<file path="src/rtl/signal_capture_pkg.sv">
// Shared types and default sizing for the signal window capture block.
package signal_capture_pkg;

  typedef enum logic [1:0] {
    ST_IDLE    = 2'd0,
    ST_POST    = 2'd1,
    ST_READOUT = 2'd2
  } capture_state_t;

  localparam int unsigned DEF_CHANNELS     = 16;
  localparam int unsigned DEF_PRE_SAMPLES  = 8;
  localparam int unsigned DEF_POST_SAMPLES = 24;
  localparam int unsigned DEF_DEPTH        = 64;

  localparam int unsigned HEADER_W = 16;

endpackage

</file>
<file path="src/rtl/sample_ring_buffer.sv">
// Simple dual-port sample store: one write port, registered read port with enable.
module sample_ring_buffer #(
  parameter int unsigned WIDTH = 16,
  parameter int unsigned DEPTH = 64,
  localparam int unsigned AW   = $clog2(DEPTH)
) (
  input  logic             clk,
  input  logic             areset,
  input  logic             wr_en,
  input  logic [AW-1:0]    wr_addr,
  input  logic [WIDTH-1:0] wr_data,
  input  logic             rd_en,
  input  logic [AW-1:0]    rd_addr,
  output logic [WIDTH-1:0] rd_data
);

  logic [WIDTH-1:0] mem [DEPTH];

  // Storage array; contents are don't-care after reset.
  always_ff @(posedge clk) begin
    if (wr_en) mem[wr_addr] <= wr_data;
  end

  // Read register; cleared by reset so the stream data reads zero.
  always_ff @(posedge clk or posedge areset) begin
    if (areset)     rd_data <= '0;
    else if (rd_en) rd_data <= mem[rd_addr];
  end

endmodule

</file>
<file path="src/rtl/signal_window_capture.sv">
// Captures a pre/post-trigger window of the channel bus and streams it out.
// Optional macro SIGNAL_WINDOW_HEADER_EN prepends a 16-bit window sequence
// number beat to every window.
module signal_window_capture
  import signal_capture_pkg::*;
#(
  parameter int unsigned CHANNELS     = DEF_CHANNELS,
  parameter int unsigned PRE_SAMPLES  = DEF_PRE_SAMPLES,
  parameter int unsigned POST_SAMPLES = DEF_POST_SAMPLES,
  parameter int unsigned DEPTH        = DEF_DEPTH
) (
  input  logic                clk,
  input  logic                areset,
  input  logic [CHANNELS-1:0] signals_i,
  input  logic                trigger_i,
  output logic [CHANNELS-1:0] m_data_o,
  output logic                m_valid_o,
  input  logic                m_ready_i,
  output logic                m_last_o,
  output logic                armed_o,
  output logic                drop_o
);

  localparam int unsigned AW     = $clog2(DEPTH);
  localparam int unsigned WINDOW = PRE_SAMPLES + POST_SAMPLES + 1;
  localparam int unsigned BW     = $clog2(WINDOW + 1);
  localparam int unsigned PW     = $clog2(POST_SAMPLES + 1);
  localparam int unsigned FW     = $clog2(PRE_SAMPLES + 1);

  capture_state_t    state;
  logic [AW-1:0]     wr_ptr;
  logic [AW-1:0]     trig_ptr;
  logic [AW-1:0]     rd_ptr;
  logic [FW-1:0]     fill;
  logic [PW-1:0]     post_cnt;
  logic [BW-1:0]     beat_cnt;
  logic [CHANNELS-1:0] rd_data;

  logic              wr_en_c;
  logic              rd_en_c;
  logic [AW-1:0]     rd_addr_c;
  logic              handshake_c;
  logic              start_c;
  logic              last_beat_c;
  logic [FW-1:0]     fill_next_c;

`ifdef SIGNAL_WINDOW_HEADER_EN
  logic                hdr_phase;
  logic [HEADER_W-1:0] seq_num;
`endif

  assign handshake_c = m_valid_o && m_ready_i;
  assign wr_en_c     = (state != ST_READOUT);
  assign start_c     = (state == ST_POST) && (post_cnt == PW'(POST_SAMPLES - 1));
  assign last_beat_c = (beat_cnt == BW'(WINDOW - 1));
  assign fill_next_c = (fill == FW'(PRE_SAMPLES)) ? fill : fill + FW'(1);

`ifdef SIGNAL_WINDOW_HEADER_EN
  assign m_data_o = hdr_phase ? CHANNELS'(seq_num) : rd_data;
`else
  assign m_data_o = rd_data;
`endif

  // Read issue: fetch the next sample whenever a new beat must be presented.
  always_comb begin
    rd_en_c   = 1'b0;
    rd_addr_c = rd_ptr;
`ifdef SIGNAL_WINDOW_HEADER_EN
    if ((state == ST_READOUT) && handshake_c) begin
      if (hdr_phase) begin
        rd_en_c   = 1'b1;
        rd_addr_c = rd_ptr;
      end else if (!last_beat_c) begin
        rd_en_c   = 1'b1;
        rd_addr_c = rd_ptr + AW'(1);
      end
    end
`else
    if (start_c) begin
      rd_en_c   = 1'b1;
      rd_addr_c = trig_ptr - AW'(PRE_SAMPLES);
    end else if ((state == ST_READOUT) && handshake_c && !last_beat_c) begin
      rd_en_c   = 1'b1;
      rd_addr_c = rd_ptr + AW'(1);
    end
`endif
  end

  sample_ring_buffer #(
    .WIDTH (CHANNELS),
    .DEPTH (DEPTH)
  ) u_ring (
    .clk     (clk),
    .areset  (areset),
    .wr_en   (wr_en_c),
    .wr_addr (wr_ptr),
    .wr_data (signals_i),
    .rd_en   (rd_en_c),
    .rd_addr (rd_addr_c),
    .rd_data (rd_data)
  );

  // Capture FSM with pointers, counters and registered stream/status outputs.
  always_ff @(posedge clk or posedge areset) begin
    if (areset) begin
      state     <= ST_IDLE;
      wr_ptr    <= '0;
      trig_ptr  <= '0;
      rd_ptr    <= '0;
      fill      <= '0;
      post_cnt  <= '0;
      beat_cnt  <= '0;
      m_valid_o <= 1'b0;
      m_last_o  <= 1'b0;
      armed_o   <= 1'b0;
      drop_o    <= 1'b0;
`ifdef SIGNAL_WINDOW_HEADER_EN
      hdr_phase <= 1'b0;
      seq_num   <= '0;
`endif
    end else begin
      drop_o  <= trigger_i && !((state == ST_IDLE) && armed_o);
      armed_o <= 1'b0;
      if (wr_en_c) wr_ptr <= wr_ptr + AW'(1);

      case (state)
        ST_IDLE: begin
          if (trigger_i && armed_o) begin
            state    <= ST_POST;
            trig_ptr <= wr_ptr;
            post_cnt <= '0;
          end else begin
            fill    <= fill_next_c;
            armed_o <= (fill_next_c == FW'(PRE_SAMPLES));
          end
        end

        ST_POST: begin
          post_cnt <= post_cnt + PW'(1);
          if (start_c) begin
            state     <= ST_READOUT;
            rd_ptr    <= trig_ptr - AW'(PRE_SAMPLES);
            beat_cnt  <= '0;
            m_valid_o <= 1'b1;
            m_last_o  <= 1'b0;
`ifdef SIGNAL_WINDOW_HEADER_EN
            hdr_phase <= 1'b1;
`endif
          end
        end

        ST_READOUT: begin
          if (handshake_c) begin
`ifdef SIGNAL_WINDOW_HEADER_EN
            if (hdr_phase) begin
              hdr_phase <= 1'b0;
              m_last_o  <= 1'b0;
            end else
`endif
            if (last_beat_c) begin
              state     <= ST_IDLE;
              fill      <= '0;
              m_valid_o <= 1'b0;
              m_last_o  <= 1'b0;
`ifdef SIGNAL_WINDOW_HEADER_EN
              seq_num   <= seq_num + HEADER_W'(1);
`endif
            end else begin
              rd_ptr   <= rd_ptr + AW'(1);
              beat_cnt <= beat_cnt + BW'(1);
              m_last_o <= (beat_cnt == BW'(WINDOW - 2));
            end
          end
        end

        default: state <= ST_IDLE;
      endcase
    end
  end

endmodule
</file>
<file path="config.mk">
export PLATFORM = asap7
export DESIGN_NAME = signal_window_capture
export DESIGN_NICKNAME = d
export VERILOG_FILES = /design/src/rtl/signal_capture_pkg.sv /design/src/rtl/sample_ring_buffer.sv /design/src/rtl/signal_window_capture.sv
export SDC_FILE = /design/constraint.sdc
export NUM_CORES = 1
export LEC_CHECK = 0
export BUFFER_PORTS_ARGS = -buffer_cell BUFx2_ASAP7_75t_R
export CAP_MARGIN = 20
export CORE_UTILIZATION = 35
export CORNER = WC
export CTS_BUF_LIST = BUFx2_ASAP7_75t_R
export DETAILED_ROUTE_END_ITERATION = 7
export PLACE_DENSITY_LB_ADDON = 0.15
export SKIP_CTS_REPAIR_TIMING = 1
export SLEW_MARGIN = 20
export SYNTH_ARGS = -nofsm -noshare
export SYNTH_HDL_FRONTEND = slang
export SYNTH_SLANG_ARGS = --single-unit
</file>
<file path="constraint.sdc">
# times in ps, capacitances in fF
create_clock -name clk -period 785 [get_ports clk]
set_input_delay 157 -clock clk [delete_from_list [all_inputs] [get_ports clk]]
set_output_delay 157 -clock clk [all_outputs]
set_load 2 [all_outputs]
</file>
# ---- Word-level counts from Yosys, hierarchy flattened
# Memories as Yosys holds them, arrays and structs flattened. A register that Yosys moved wholly into a read port is not among the register bits.
# Cells that the tools add are included.
dict set report op_classes {
  n_addsub 6
  eq_ne 14
  muxes 36
  reduce_logical 20
}
# operator n
set ops {}
lappend ops {{6-bit 2-to-1 mux} 8}
lappend ops {{6-bit one-hot mux with 2 select lines} 2}
lappend ops {{6-bit by 1-bit adder with 6-bit output, second input constant} 3}
lappend ops {{4-bit 2-to-1 mux} 4}
lappend ops {{4-bit AND reduction} 4}
lappend ops {{1-bit 2-to-1 mux} 12}
lappend ops {{2-bit != test, second input constant} 6}
lappend ops {{5-bit one-hot mux with 2 select lines} 1}
lappend ops {{4-bit == test, second input constant} 2}
lappend ops {{2-bit 2-to-1 mux} 4}
lappend ops {{4-bit one-hot mux with 2 select lines} 1}
lappend ops {{1-bit logical AND} 7}
lappend ops {{6-bit by 5-bit == test with 1-bit output, second input constant} 1}
lappend ops {{6-bit == test, second input constant} 1}
lappend ops {{2-bit one-hot mux with 3 select lines} 1}
lappend ops {{2-bit nonzero test} 3}
lappend ops {{6-bit by 4-bit subtractor with 6-bit output, second input constant} 1}
lappend ops {{5-bit by 1-bit adder with 5-bit output, second input constant} 1}
lappend ops {{5-bit == test, second input constant} 1}
lappend ops {{5-bit 2-to-1 mux} 1}
lappend ops {{4-bit by 1-bit adder with 4-bit output, second input constant} 1}
lappend ops {{1-bit one-hot mux with 2 select lines} 2}
lappend ops {{2-bit AND reduction} 2}
lappend ops {{3-bit AND reduction} 1}
lappend ops {{5 further kinds} 6}
dict set report word_totals {
  ramBits 1024
  ff_bits 39
  n_memories 1
}
# memory depth word_bits read_ports rd_clocked_by_memory_dff wr line_no
set mem_list {}
lappend mem_list {u_ring.mem 64 16 1 1 1 sample_ring_buffer.sv:17} ;# logic [WIDTH-1:0] mem [DEPTH];

# ---- Longest topological paths before layout
# Gate-level depths: netlist of the first run.
dict set report logic_depth {
  depth_word 5
  ltp_mapped 15
  ltp_nobuf 10
}

# ---- Cells and area by module
# From an unflattened synthesis of the first run, not the netlist that was laid out.
dict set report unflattened {
  hier_cells 5749
  hier_area_um2 736.086
}
# module area_per_inst_um2 cells_per_inst n_inst
set by_module_without_submodules {}
lappend by_module_without_submodules {sample_ring_buffer 704.666 5532 1}
lappend by_module_without_submodules {signal_window_capture 31.420 217 1}

# ---- Worst setup path after synthesis of the first run
# Ideal clock, no wire load.
dict set report synth_path {
  path_type {reg-to-reg}
  start {register state[1]}
  end {register u_ring.rd_data[0] (read register of u_ring.mem)}
  path_buffers 2
  synth_period_minus_slack_ps 746.8
  slack_ps 38.2
  stages_incl_launch_ff 13
  t_arrival_ps 707.6
  setup_ps 39.2
  path_cell_list {DFFASRHQNx1 > INVx1 > AND4x1 > BUFx2 > AND2x2 > AOI221x1 > INVx2 > NAND2x1 > BUFx2 > OA222x2 > OA211x2 > OR4x1 > AOI221x1}
}
dict set report synth_via {
  elab_chain_len 5
  word_cells_on_any_way 9
}
# element line_no
set synth_rtl {}
lappend synth_rtl {{start, declared} signal_window_capture.sv:30} ;# capture_state_t state;
lappend synth_rtl {{start signal, assigned} signal_window_capture.sv:106} ;# state <= ST_IDLE;
lappend synth_rtl {{start signal, assigned} signal_window_capture.sv:129} ;# state <= ST_POST;
lappend synth_rtl {{start signal, assigned} signal_window_capture.sv:141} ;# state <= ST_READOUT;
lappend synth_rtl {{2-bit == test} signal_window_capture.sv:82} ;# end else if ((state == ST_READOUT) && handshake_c && !last_beat_c) begin
lappend synth_rtl {{1-bit logical AND (2 in a row)} signal_window_capture.sv:82}
lappend synth_rtl {{6-bit 2-to-1 mux or 1-bit 2-to-1 mux (tied branches)} signal_window_capture.sv:82}
lappend synth_rtl {{6-bit 2-to-1 mux or 1-bit 2-to-1 mux (tied branches)} signal_window_capture.sv:79} ;# if (start_c) begin
lappend synth_rtl {{end, declared} sample_ring_buffer.sv:14} ;# output logic [WIDTH-1:0] rd_data
# Several ways; a longest one is shown, not always the timed one.
# A chain may end at the register's enable or synchronous reset.

# ---- Worst setup path in the final report of the first run
dict set report layout_path {
  start {register post_cnt[0]}
  end {register u_ring.rd_data[11] (read register of u_ring.mem)}
}
dict set report layout_via {
  elab_chain_len 3
  word_cells_on_any_way 4
}
# element line_no
set layout_rtl {}
lappend layout_rtl {{start, declared} signal_window_capture.sv:35} ;# logic [PW-1:0] post_cnt;
lappend layout_rtl {{start signal, assigned} signal_window_capture.sv:139} ;# post_cnt <= post_cnt + PW'(1);
lappend layout_rtl {{5-bit == test (*)} signal_window_capture.sv:54} ;# assign start_c = (state == ST_POST) && (post_cnt == PW'(POST_SAMPLES - 1));
lappend layout_rtl {{1-bit logical AND (*)} signal_window_capture.sv:54}
lappend layout_rtl {{6-bit 2-to-1 mux or 1-bit 2-to-1 mux (tied branches)} signal_window_capture.sv:79}
# Mark *: on every way between the ends. The rest lies on a longest branch, timed or not.

==> results of run 1 <==
synthesized netlist by cell type, drive strengths merged, types with 5 or more instances:
master     number
AOI221         17
AO221          64
AO21         1173
AOI211        257
NAND2          46
AOI21           5
INV            51
OAI21           9
AND4           19
NOR2         1037
OA21          267
OA222          30
DFFHQN       1024
AND2          161
OR3            48
AND3          154
OA211          35
OA31           68
AO31           30
AO211          35
AND5           32
BUF           596
OR4            21
XNOR2           7
DFFASRHQN      55
OA33           65
AO22           15
worst max-delay path by stage:
stage / slack [ps] / startpoint / endpoint / cells past startpoint
2_1_floorplan: 38 / state[1] / u_ring.rd_data[0] / 12
3_3_place_gp: -63 / m_ready_i / u_ring.rd_data[13] / 13
3_5_place_dp: -62 / m_ready_i / u_ring.rd_data[13] / 13
4_1_cts: -59 / post_cnt[1] / u_ring.rd_data[13] / 12
5_1_grt: -6 / post_cnt[1] / u_ring.rd_data[11] / 11
6_report: 8 / post_cnt[0] / u_ring.rd_data[11] / 12
stage by stage:
stage                      util  instance area, um2
after floorplan               -                 747
after global placement    0.355                 752
after detailed placement  0.356                 752
after CTS                 0.368                 778
after global routing      0.374                 790
final                     0.374                 790
flip-flops by register name, summed over array words and instances, names as in the netlist, 2 cells and up:
register,cells
wr_ptr,6
post_cnt,5
trig_ptr,6
fill,4
state,2
beat_cnt,6
u_ring.mem,1024
u_ring.rd_data,16
rd_ptr,6
layout make-up:
type / count / share of cell area
clock inverter: 37 / 0.00282
inverter: 51 / 0.00305
tie: 55 / 0.00305
multi-input combinational: 3614 / 0.480
sequential: 1079 / 0.405
clock buffer: 318 / 0.0294
tap: 426 / 0.0157
timing repair buffer: 463 / 0.0615
worst max-delay path: stages, from the launching register on:
cell,delay (ps)
DFFASRHQNx1,100
OR3x1,59
OR5x1,99
OA211x2,80
NOR3x2,44
BUFx6f,42
BUFx4f,33
BUFx4f,47
AO211x2,51
AND5x1,74
AO31x2,60
OR4x1,37
AOI221x1,24
cells by family (layout without fill, tap and decap cells):
kind of cell    after synthesis  after routing
compound gates             2080           2080
simple gates               1524           1524
flops                      1079           1079
buf+inv                     647            869
xor+xnor                     10             10
other cells                   1             55
where the power goes:
part / total, mW / leakage, nW / internal (mW) / switching [mW]
Clock: 0.806 / 328 / 0.321 / 0.485
Sequential: 2.71 / 3050 / 2.31 / 0.396
Combinational: 3.06 / 5910 / 1.64 / 1.41
Total: 6.57 / 9290 / 4.27 / 2.29
metal layers:
| layer | track usage | wire length (um) | share of wire | vias up |
|---|---|---|---|---|
| M3 | 0.213 | 10300 | 0.49 | 2234 |
| M6 | 0 | 1 | 0.000047 | 0 |
| M5 | 0.0175 | 441 | 0.021 | 2 |
| M1 | - | - | - | 19080 |
| M2 | 0.249 | 9070 | 0.43 | 29699 |
| M4 | 0.0231 | 1340 | 0.063 | 379 |
| M7 | 0 | 0 | 0 | - |
==> results_dict.tcl, run 1 <==
set metrics [dict create \
    outcome "finished, final reports clean" \
    global_route.overflow_total 0 \
    htreeDepth 4 \
    synth.largest_area_cell "DFFHQNx1" \
    average_cell_area_after_synthesis_um2 0.139 \
    floorplan.core_area_um2 2110 \
    synth-seq-area-share 0.429 \
    postSynth.topFlopCell "DFFHQNx1" \
    via_count 51394 \
    clock_latency_ps 243 \
    num_io_pins 40 \
    r2r-start "post_cnt[0]" \
    synth-adder-area-share 0 \
    groute.usage.overall 0.103 \
    dpl.hpwl_um 13500 \
    layout.cells.non_filler 6043 \
    timing.critical_path.fanout_max 15 \
    wire_length_of_the_first_global_routing_pass_um 29100 \
    max-clock-path-buffers 3 \
    wirelength_um 21200 \
    dpl.cell_count 5588 \
    synth_xor_area_frac 0.00215 \
    period_needed_ps 777 \
    tritoncts.num_buffers 200 \
    first_global_vias 44128 \
    wire_per_inst_um 3.50 \
    buffer_ports.inserted 39 \
    postSynth.asyncResetShare 0.0510 \
    grt_max_degree 50 \
    clock_tree.root_cell "BUFx2" \
    timing.fmax_mhz 1290 \
    maxCapViolCount 0 \
    holdCritPathClass "in2reg" \
    rr_endpoint "u_ring.rd_data[11]" \
    cts.clk_slew.worst_paths_ps 42 \
    final_net_count 5484 \
    worst-endpoint-arrival_ps 1003 \
    syn_to_final_growth_pct 6.10 \
    worst_slack_ps 8.41 \
    fin_tns_setup_ps 0 \
    final.fill_count 9976 \
    dr.first_iter.drc_count 1234 \
    power.static_leakage_nw 9290 \
    drt-vias-per-instance 8.50 \
    finalHoldViolCount 0 \
    detail_route.drc_violations 0 \
    critPathRequiredTime_ps 1011 \
    die_h_um 48.1 \
    share_of_the_synthesized_area_in_compound_gates_ao_oa_aoi_oai 0.324 \
    finalPower_mw 6.57 \
    r2r.worst_path.cells 12 \
    layout_commonest_cell "AO21x1" \
    rsz0062_at_grt "yes" \
    synthCells 5341 \
    detailedPlace.worstSlack_ps -62.4 \
    placementRows 170 \
    ys.warnings.count 1 \
    main_combinational_cell_family_by_area_after_synthesis "compound AO/OA/AOI/OAI gates" \
    irDropWorstVdd_v 0.00183 \
    worstHoldPathCells 4 \
    worst-setup-path-type "reg2reg" \
    min-delay-start "signals_i[13]" \
    number_of_endpoints_failing_setup_at_the_final_stage 0 \
    most_used_cells_in_the_layout_excluding_fill_and_tap_cells "1171 x AO21x1, 1035 x NOR2x1, 1024 x DFFHQNx1" \
    finalWeightedCongestion 0.594 \
    seqCellArea_um2 319 \
    cts_tree "built" \
    dieArea_um2 2320 \
    multiInputGateArea_um2 379 \
    type_of_destination_of_the_critical_path "register" \
    worst-r2r-setup-slack_ps 8 \
    synth.area.top_cells "DFFHQNx1 40%, AO21x1 14%, NOR2x1 12%, AOI211x1 6.0%, BUFx2 5.4%" \
    netlist-cell-type-count 42 \
    synthesis.area_um2 744 \
    drtPass1Iterations 4 \
    simple_logic_cell_fraction_of_the_synthesized_area 0.182 \
    tightestPinTransition_ps 241 \
    drive_above_1_share 0.276 \
    hold_path_end "u_ring.mem[63][13]" \
    power_density_over_cell_area_nw_per_um2 8320 \
    max_clock_skew_ps 25.1 \
    start_util 0.352 \
    maxSlewViolCount 0 \
    diodes 0 \
    share_of_the_synthesized_area_in_the_top_cell_type 0.401 \
    antenna_violating_nets_post_route 0 \
    clock-sinks 1079 \
    yosys_register_bits 1079 \
    cp-start-kind "register" \
    die_w_um 48.1 \
    timing.final.crit_share 0.989 \
    timing.hold.ws_ps 52.9 \
    slew-limit-headroom 0.246 \
]
No activity file was read; power rests on OpenSTA's default activity.
==> inputs of run 2 (changes only) <==
--- a/config.mk
+++ b/config.mk
@@ -7,7 +7,7 @@
 export LEC_CHECK = 0
 export BUFFER_PORTS_ARGS = -buffer_cell BUFx2_ASAP7_75t_R
 export CAP_MARGIN = 20
-export CORE_UTILIZATION = 35
+export CORE_UTILIZATION = 60
 export CORNER = WC
 export CTS_BUF_LIST = BUFx2_ASAP7_75t_R
 export DETAILED_ROUTE_END_ITERATION = 7
==> run 2 against run 1 <==
Critical path depth is the same. Worst setup slack gained 4.5 ps. Clock power shrank 5.3%. Largest cell class unchanged.
==> results_dict.tcl, run 2 (synthesis gave the netlist of run 1 again) <==
set metrics [dict create \
    timing.critical_path.fanout_max 58 \
    wire_per_inst_um 3.02 \
    irDropWorstVdd_v 0.00277 \
    wirelength_um 17600 \
    cp_cell_sequence "BUFx2 > NOR3x1 > AND5x2 > AO211x2 > BUFx2 > BUFx5 > AND3x1 > AO21x1 > OA222x2 > OA211x2 > OR4x1 > AOI221x1" \
    dieArea_um2 1390 \
    largest_reg_flops 1024 \
    timing.final.crit_share 0.984 \
    largest_registers "u_ring.mem (1024), u_ring.rd_data (16)" \
    rr_endpoint "u_ring.rd_data[1]" \
    dpl.hpwl_um 11100 \
    maxCapViolCount 0 \
    htreeDepth 4 \
    fin_tns_setup_ps 0 \
    cp_top_family "compound AO/OA/AOI/OAI gates" \
    outcome "finished, final reports clean" \
    cts.clk_slew.worst_paths_ps 40 \
    finalPower_mw 6.43 \
    groute.usage.overall 0.148 \
    global_route.overflow_total 0 \
    r2r.worst_path.cells 12 \
    period_needed_ps 772 \
    max-clock-path-buffers 3 \
    buffer_ports.inserted 39 \
    final.fill_count 6311 \
    detail_route.drc_violations 0 \
    worst-endpoint-arrival_ps 961 \
    clock_latency_ps 241 \
    power.static_leakage_nw 9150 \
    dpl.cell_count 5426 \
    clock_tree.root_cell "BUFx2" \
    cts_tree "built" \
    syn_to_final_growth_pct 4.60 \
    num_io_pins 40 \
    number_of_endpoints_failing_setup_at_the_final_stage 0 \
    diodes 0 \
    worstSetupPathDepth 12 \
    r2r-start "post_cnt[0]" \
    placementRows 130 \
    via_count 50707 \
    critPathMaxStageDelay_ps 93 \
    worst-r2r-setup-slack_ps 13 \
    tritoncts.num_buffers 189 \
    seqCellArea_um2 319 \
    power_density_over_cell_area_nw_per_um2 8250 \
    max_clock_skew_ps 23.9 \
    worstHoldPathCells 3 \
    worst-setup-path-type "reg2reg" \
    final_net_count 5394 \
    grt_max_degree 72 \
    dr.first_iter.drc_count 1092 \
    tightestPinTransition_ps 250 \
    die_w_um 37.2 \
    holdCritPathClass "in2reg" \
    die_h_um 37.2 \
    type_of_destination_of_the_critical_path "register" \
    floorplan.core_area_um2 1230 \
    layout_commonest_cell "AO21x1" \
    antenna_violating_nets_post_route 0 \
    finalHoldViolCount 0 \
    endpoint "u_ring.rd_data[1]" \
    first_global_vias 43595 \
    worstPathBufferInverterCount 3 \
    cp-start-kind "register" \
    start_util 0.603 \
    cp_common_cell "BUFx2" \
    rsz0062_at_grt "no" \
    cpMaxStageDelayCell "DFFASRHQNx1" \
    timing.hold.ws_ps 40.7 \
    drt-vias-per-instance 8.68 \
    finalWeightedCongestion 0.620 \
    most_used_cells_in_the_layout_excluding_fill_and_tap_cells "1171 x AO21x1, 1037 x NOR2x1, 1024 x DFFHQNx1" \
    multiInputGateArea_um2 379 \
    critPathLaunch "post_cnt[0]" \
    timing.fmax_mhz 1300 \
    critPathRequiredTime_ps 974 \
    maxSlewViolCount 0 \
    clock-sinks 1079 \
    drtPass1Iterations 6 \
    layout.cells.non_filler 5841 \
    slew-limit-headroom 0.218 \
    drive_above_1_share 0.260 \
    wire_length_of_the_first_global_routing_pass_um 25800 \
    register_bank_with_the_most_flops "u_ring.mem" \
]
==> run 2: cell count changes in the layout (fill, tap and decap cells not counted), moves of 3 or more <==
cell,before,now
BUFx2,508,438
BUFx3,95,71
BUFx5,37,22
BUFx10,9,23
AO22x1,4,15
AO22x2,11,0
BUFx4f,9,3
BUFx6f,108,114
INVx2,34,39
INVx3,4,1
==> run 2: how the worst min path moves through the flow <==
stage	from	endpoint	slack, ps
floorplan	trig_ptr[0]	trig_ptr[0]	88
global placement	trig_ptr[0]	trig_ptr[0]	94
detailed placement	trig_ptr[0]	trig_ptr[0]	94
CTS	trigger_i	drop_o	-71
global route	signals_i[7]	u_ring.mem[45][7]	4
finish	signals_i[7]	u_ring.mem[39][7]	41
==> run 2: where the power goes <==
| group | switching [mW] | internal, mW | leakage [nW] |
|---|---|---|---|
| clock network | 0.466 | 0.297 | 304 |
| registers | 0.399 | 2.31 | 3050 |
| logic | 1.35 | 1.60 | 5800 |
==> run 2: worst reg2reg max path, stage by stage, from the launching register on <==
cell and delay (ps):
DFFASRHQNx1 93, BUFx2 52, NOR3x1 27, AND5x2 59, AO211x2 53, BUFx2 48
BUFx5 66, AND3x1 95, AO21x1 41, OA222x2 49, OA211x2 54, OR4x1 63
AOI221x1 26
==> run 2: metrics by stage <==
step | setup slack (ps) | area [um2] | util
final | 12.9 | 779 | 0.631
after global routing | 2.23 | 779 | 0.631
after CTS | 5.03 | 768 | 0.622
after detailed placement | 2.36 | 744 | 0.603
after global placement | 2.40 | 743 | 0.603
after floorplan | 38.2 | 747 | -
==> run 2: final cells by class <==
type / count / area share
multi-input combinational: 3614 / 0.486
sequential: 1079 / 0.410
timing repair buffer: 384 / 0.0547
clock buffer: 294 / 0.0275
tap: 326 / 0.0122
tie: 55 / 0.00309
inverter: 51 / 0.00307
clock inverter: 38 / 0.00285
==> run 2: routing by layer <==
layer / vias to the layer above / wire length [um] / track usage
M6: 0 / 0 / 0
M7: - / 0 / 0
M4: 387 / 2060 / 0.0359
M2: 28219 / 6500 / 0.351
M3: 3210 / 8690 / 0.305
M5: 2 / 390 / 0.0272
M1: 18889 / - / -
==> inputs of run 3 (changes only) <==
--- a/config.mk
+++ b/config.mk
@@ -11,6 +11,7 @@
 export CORNER = WC
 export CTS_BUF_LIST = BUFx2_ASAP7_75t_R
 export DETAILED_ROUTE_END_ITERATION = 7
+export GPL_TIMING_DRIVEN = 0
 export PLACE_DENSITY_LB_ADDON = 0.15
 export SKIP_CTS_REPAIR_TIMING = 1
 export SLEW_MARGIN = 20
==> run 3 against run 2 <==
The run now ends with negative setup slack unresolved. Final area up 1.8%. Via count increased by 9.1%. Count of clock-buffer cells in the layout fell by 11. Global-route usage grew 3.5 points. First-iteration DRC count increased by 40%. Clock power about the same. Utilization is 1.1 points higher. Critical path type unchanged. Critical endpoint is now u_ring.rd_data[4]. Largest cell class unchanged.
==> results_dict.tcl, run 3 (synthesis gave the netlist of run 1 again) <==
set metrics [dict create \
    outcome "finished with violations" \
    violations "negative setup slack" \
    diodes 0 \
    die_h_um 37.2 \
    global_route.overflow_total 0 \
    fin_tns_setup_ps -435 \
    wirelength_um 22100 \
    rsz0062_at_grt "yes" \
    antenna_violating_nets_post_route 0 \
    min-delay-start "signals_i[9]" \
    r2r.worst_path.cells 12 \
    clock-sinks 1079 \
    first_global_vias 46417 \
    grt_max_degree 23 \
    groute.usage.overall 0.183 \
    p_clk_frac 0.115 \
    worst-r2r-setup-slack_ps -41 \
    dieArea_um2 1390 \
    drive_above_1_share 0.300 \
    cell_int_power_mw 4.22 \
    worst-endpoint-arrival_ps 1026 \
    netSwitchingPower_mw 2.40 \
    layout_commonest_cell "AO21x1" \
    critPathRequiredTime_ps 986 \
    power.static_leakage_nw 9270 \
    type_of_destination_of_the_critical_path "register" \
    timing.hold.ws_ps 30.7 \
    worstHoldPathCells 3 \
    dr.first_iter.drc_count 1524 \
    maxCapViolCount 0 \
    r2r-start "beat_cnt[2]" \
    holdCritPathClass "in2reg" \
    postPlaceCellArea_um2 759 \
    final_net_count 5698 \
    most_used_cells_in_the_layout_excluding_fill_and_tap_cells "1171 x AO21x1, 1035 x NOR2x1, 1024 x DFFHQNx1" \
    wire_per_inst_um 3.60 \
    tightestPinTransition_ps 221 \
    dpl.hpwl_um 16100 \
    timing.fmax_mhz 1210 \
    htreeDepth 4 \
    cts_tree "built" \
    layout.core_utilization 0.642 \
    worst-setup-path-type "reg2reg" \
    syn_to_final_growth_pct 6.49 \
    worst_slack_ps -40.6 \
    tritoncts.num_buffers 187 \
    drt-vias-per-instance 9.02 \
    detail_route.drc_violations 0 \
    largest_registers "u_ring.mem (1024), u_ring.rd_data (16)" \
    detailedPlace.worstSlack_ps -119 \
    maxSlewViolCount 0 \
    timing.final.crit_share 1.05 \
    clock_tree.root_cell "BUFx2" \
    start_util 0.603 \
    placementRows 130 \
    cpMaxStageDelayCell "DFFASRHQNx1" \
    finalPower_mw 6.63 \
    die_w_um 37.2 \
    slew-limit-headroom 0.310 \
    floorplan.core_area_um2 1230 \
    switching_share 0.362 \
    buffer_ports.inserted 23 \
    num_io_pins 40 \
    dpl.cell_count 5748 \
    drtPass1Iterations 4 \
    register_bank_with_the_most_flops "u_ring.mem" \
    number_of_endpoints_failing_setup_at_the_final_stage 16 \
    finalHoldViolCount 0 \
    power_density_over_cell_area_nw_per_um2 8370 \
    period_needed_ps 826 \
    via_count 55322 \
    clock_latency_ps 245 \
    wire_length_of_the_first_global_routing_pass_um 30400 \
    power_frac_comb 0.474 \
    rr_endpoint "u_ring.rd_data[4]" \
    post-route-cell-area_um2 793 \
    layout.cells.non_filler 6134 \
    finalWeightedCongestion 0.697 \
    cts.clk_slew.worst_paths_ps 42 \
    cp-start-kind "register" \
    cp_cell_sequence "AND4x1 > NAND3x1 > BUFx2 > AOI22x1 > NAND2x1 > BUFx3 > BUFx3 > BUFx2 > AO21x1 > OA211x2 > OR4x1 > AOI221x1" \
    sequentialPowerShare 0.411 \
    max_clock_skew_ps 24.0 \
    hold_path_end "u_ring.mem[13][9]" \
    irDropWorstVdd_v 0.00234 \
    critPathMaxStageDelay_ps 116 \
    max-clock-path-buffers 3 \
    largest_reg_flops 1024 \
    timing.critical_path.fanout_max 10 \
]
## run 3: cell types whose count changed in the layout (fill, tap and decap cells not counted), moves of 6 or more
cell	delta
BUFx2	+412
BUFx12f	+11
INVx2	-10
INVx3	+12
BUFx4f	+10
AO22x1	-6
AO22x2	+6
BUFx5	-22
BUFx6f	-89
BUFx10	-23
## run 3: worst max path at each step
stage                 from            endpoint  slack (ps)  cells after the start
2_1_floorplan     state[1]   u_ring.rd_data[0]          38                     12
3_3_place_gp      state[1]   u_ring.rd_data[3]        -184                     12
3_5_place_dp      state[1]   u_ring.rd_data[8]        -119                     15
4_1_cts           state[1]   u_ring.rd_data[8]        -139                     15
5_1_grt        post_cnt[0]  u_ring.rd_data[10]         -38                     15
6_report       beat_cnt[2]   u_ring.rd_data[4]         -41                     12
## run 3: layout make-up
cell class                      count  area (um2)
Multi-Input combinational cell   3614         379
Clock buffer                      283        20.6
Fill cell                        6499         441
Sequential cell                  1079         319
Inverter                           51        2.42
Tap cell                          326        9.51
Clock inverter                     36        2.26
Tie cell                           55        2.41
Timing Repair Buffer               96        7.93
Buffer                            594        49.0
## run 3: worst max-delay path: cells and delay by family, from the launching register on
kind	cells	cell delay, ps
buffers and inverters	4	235
DFF	1	116
and+or+nand+nor	4	221
AOI/OAI and AO/OA	4	201
## run 3: routing by layer
metal	wire (um)	global-route usage	share of wire	vias to the layer above
M1	-	-	-	19486
M2	7290	0.415	0.33	30498
M3	10400	0.357	0.47	4730
M4	3310	0.0651	0.15	590
M5	1080	0.0624	0.049	16
M6	14	0	0.00063	2
M7	2	0	0.000091	-
## run 3: power groups by stage
| stage | clock network, mW | logic (mW) | registers, mW |
|---|---|---|---|
| floorplan | 0 | 2.50 | 2.71 |
| global placement | 0 | 2.96 | 2.77 |
| detailed placement | 0 | 2.98 | 2.77 |
| CTS | 0.752 | 2.99 | 2.72 |
| global route | 0.801 | 3.22 | 2.75 |
| finish | 0.762 | 3.14 | 2.73 |
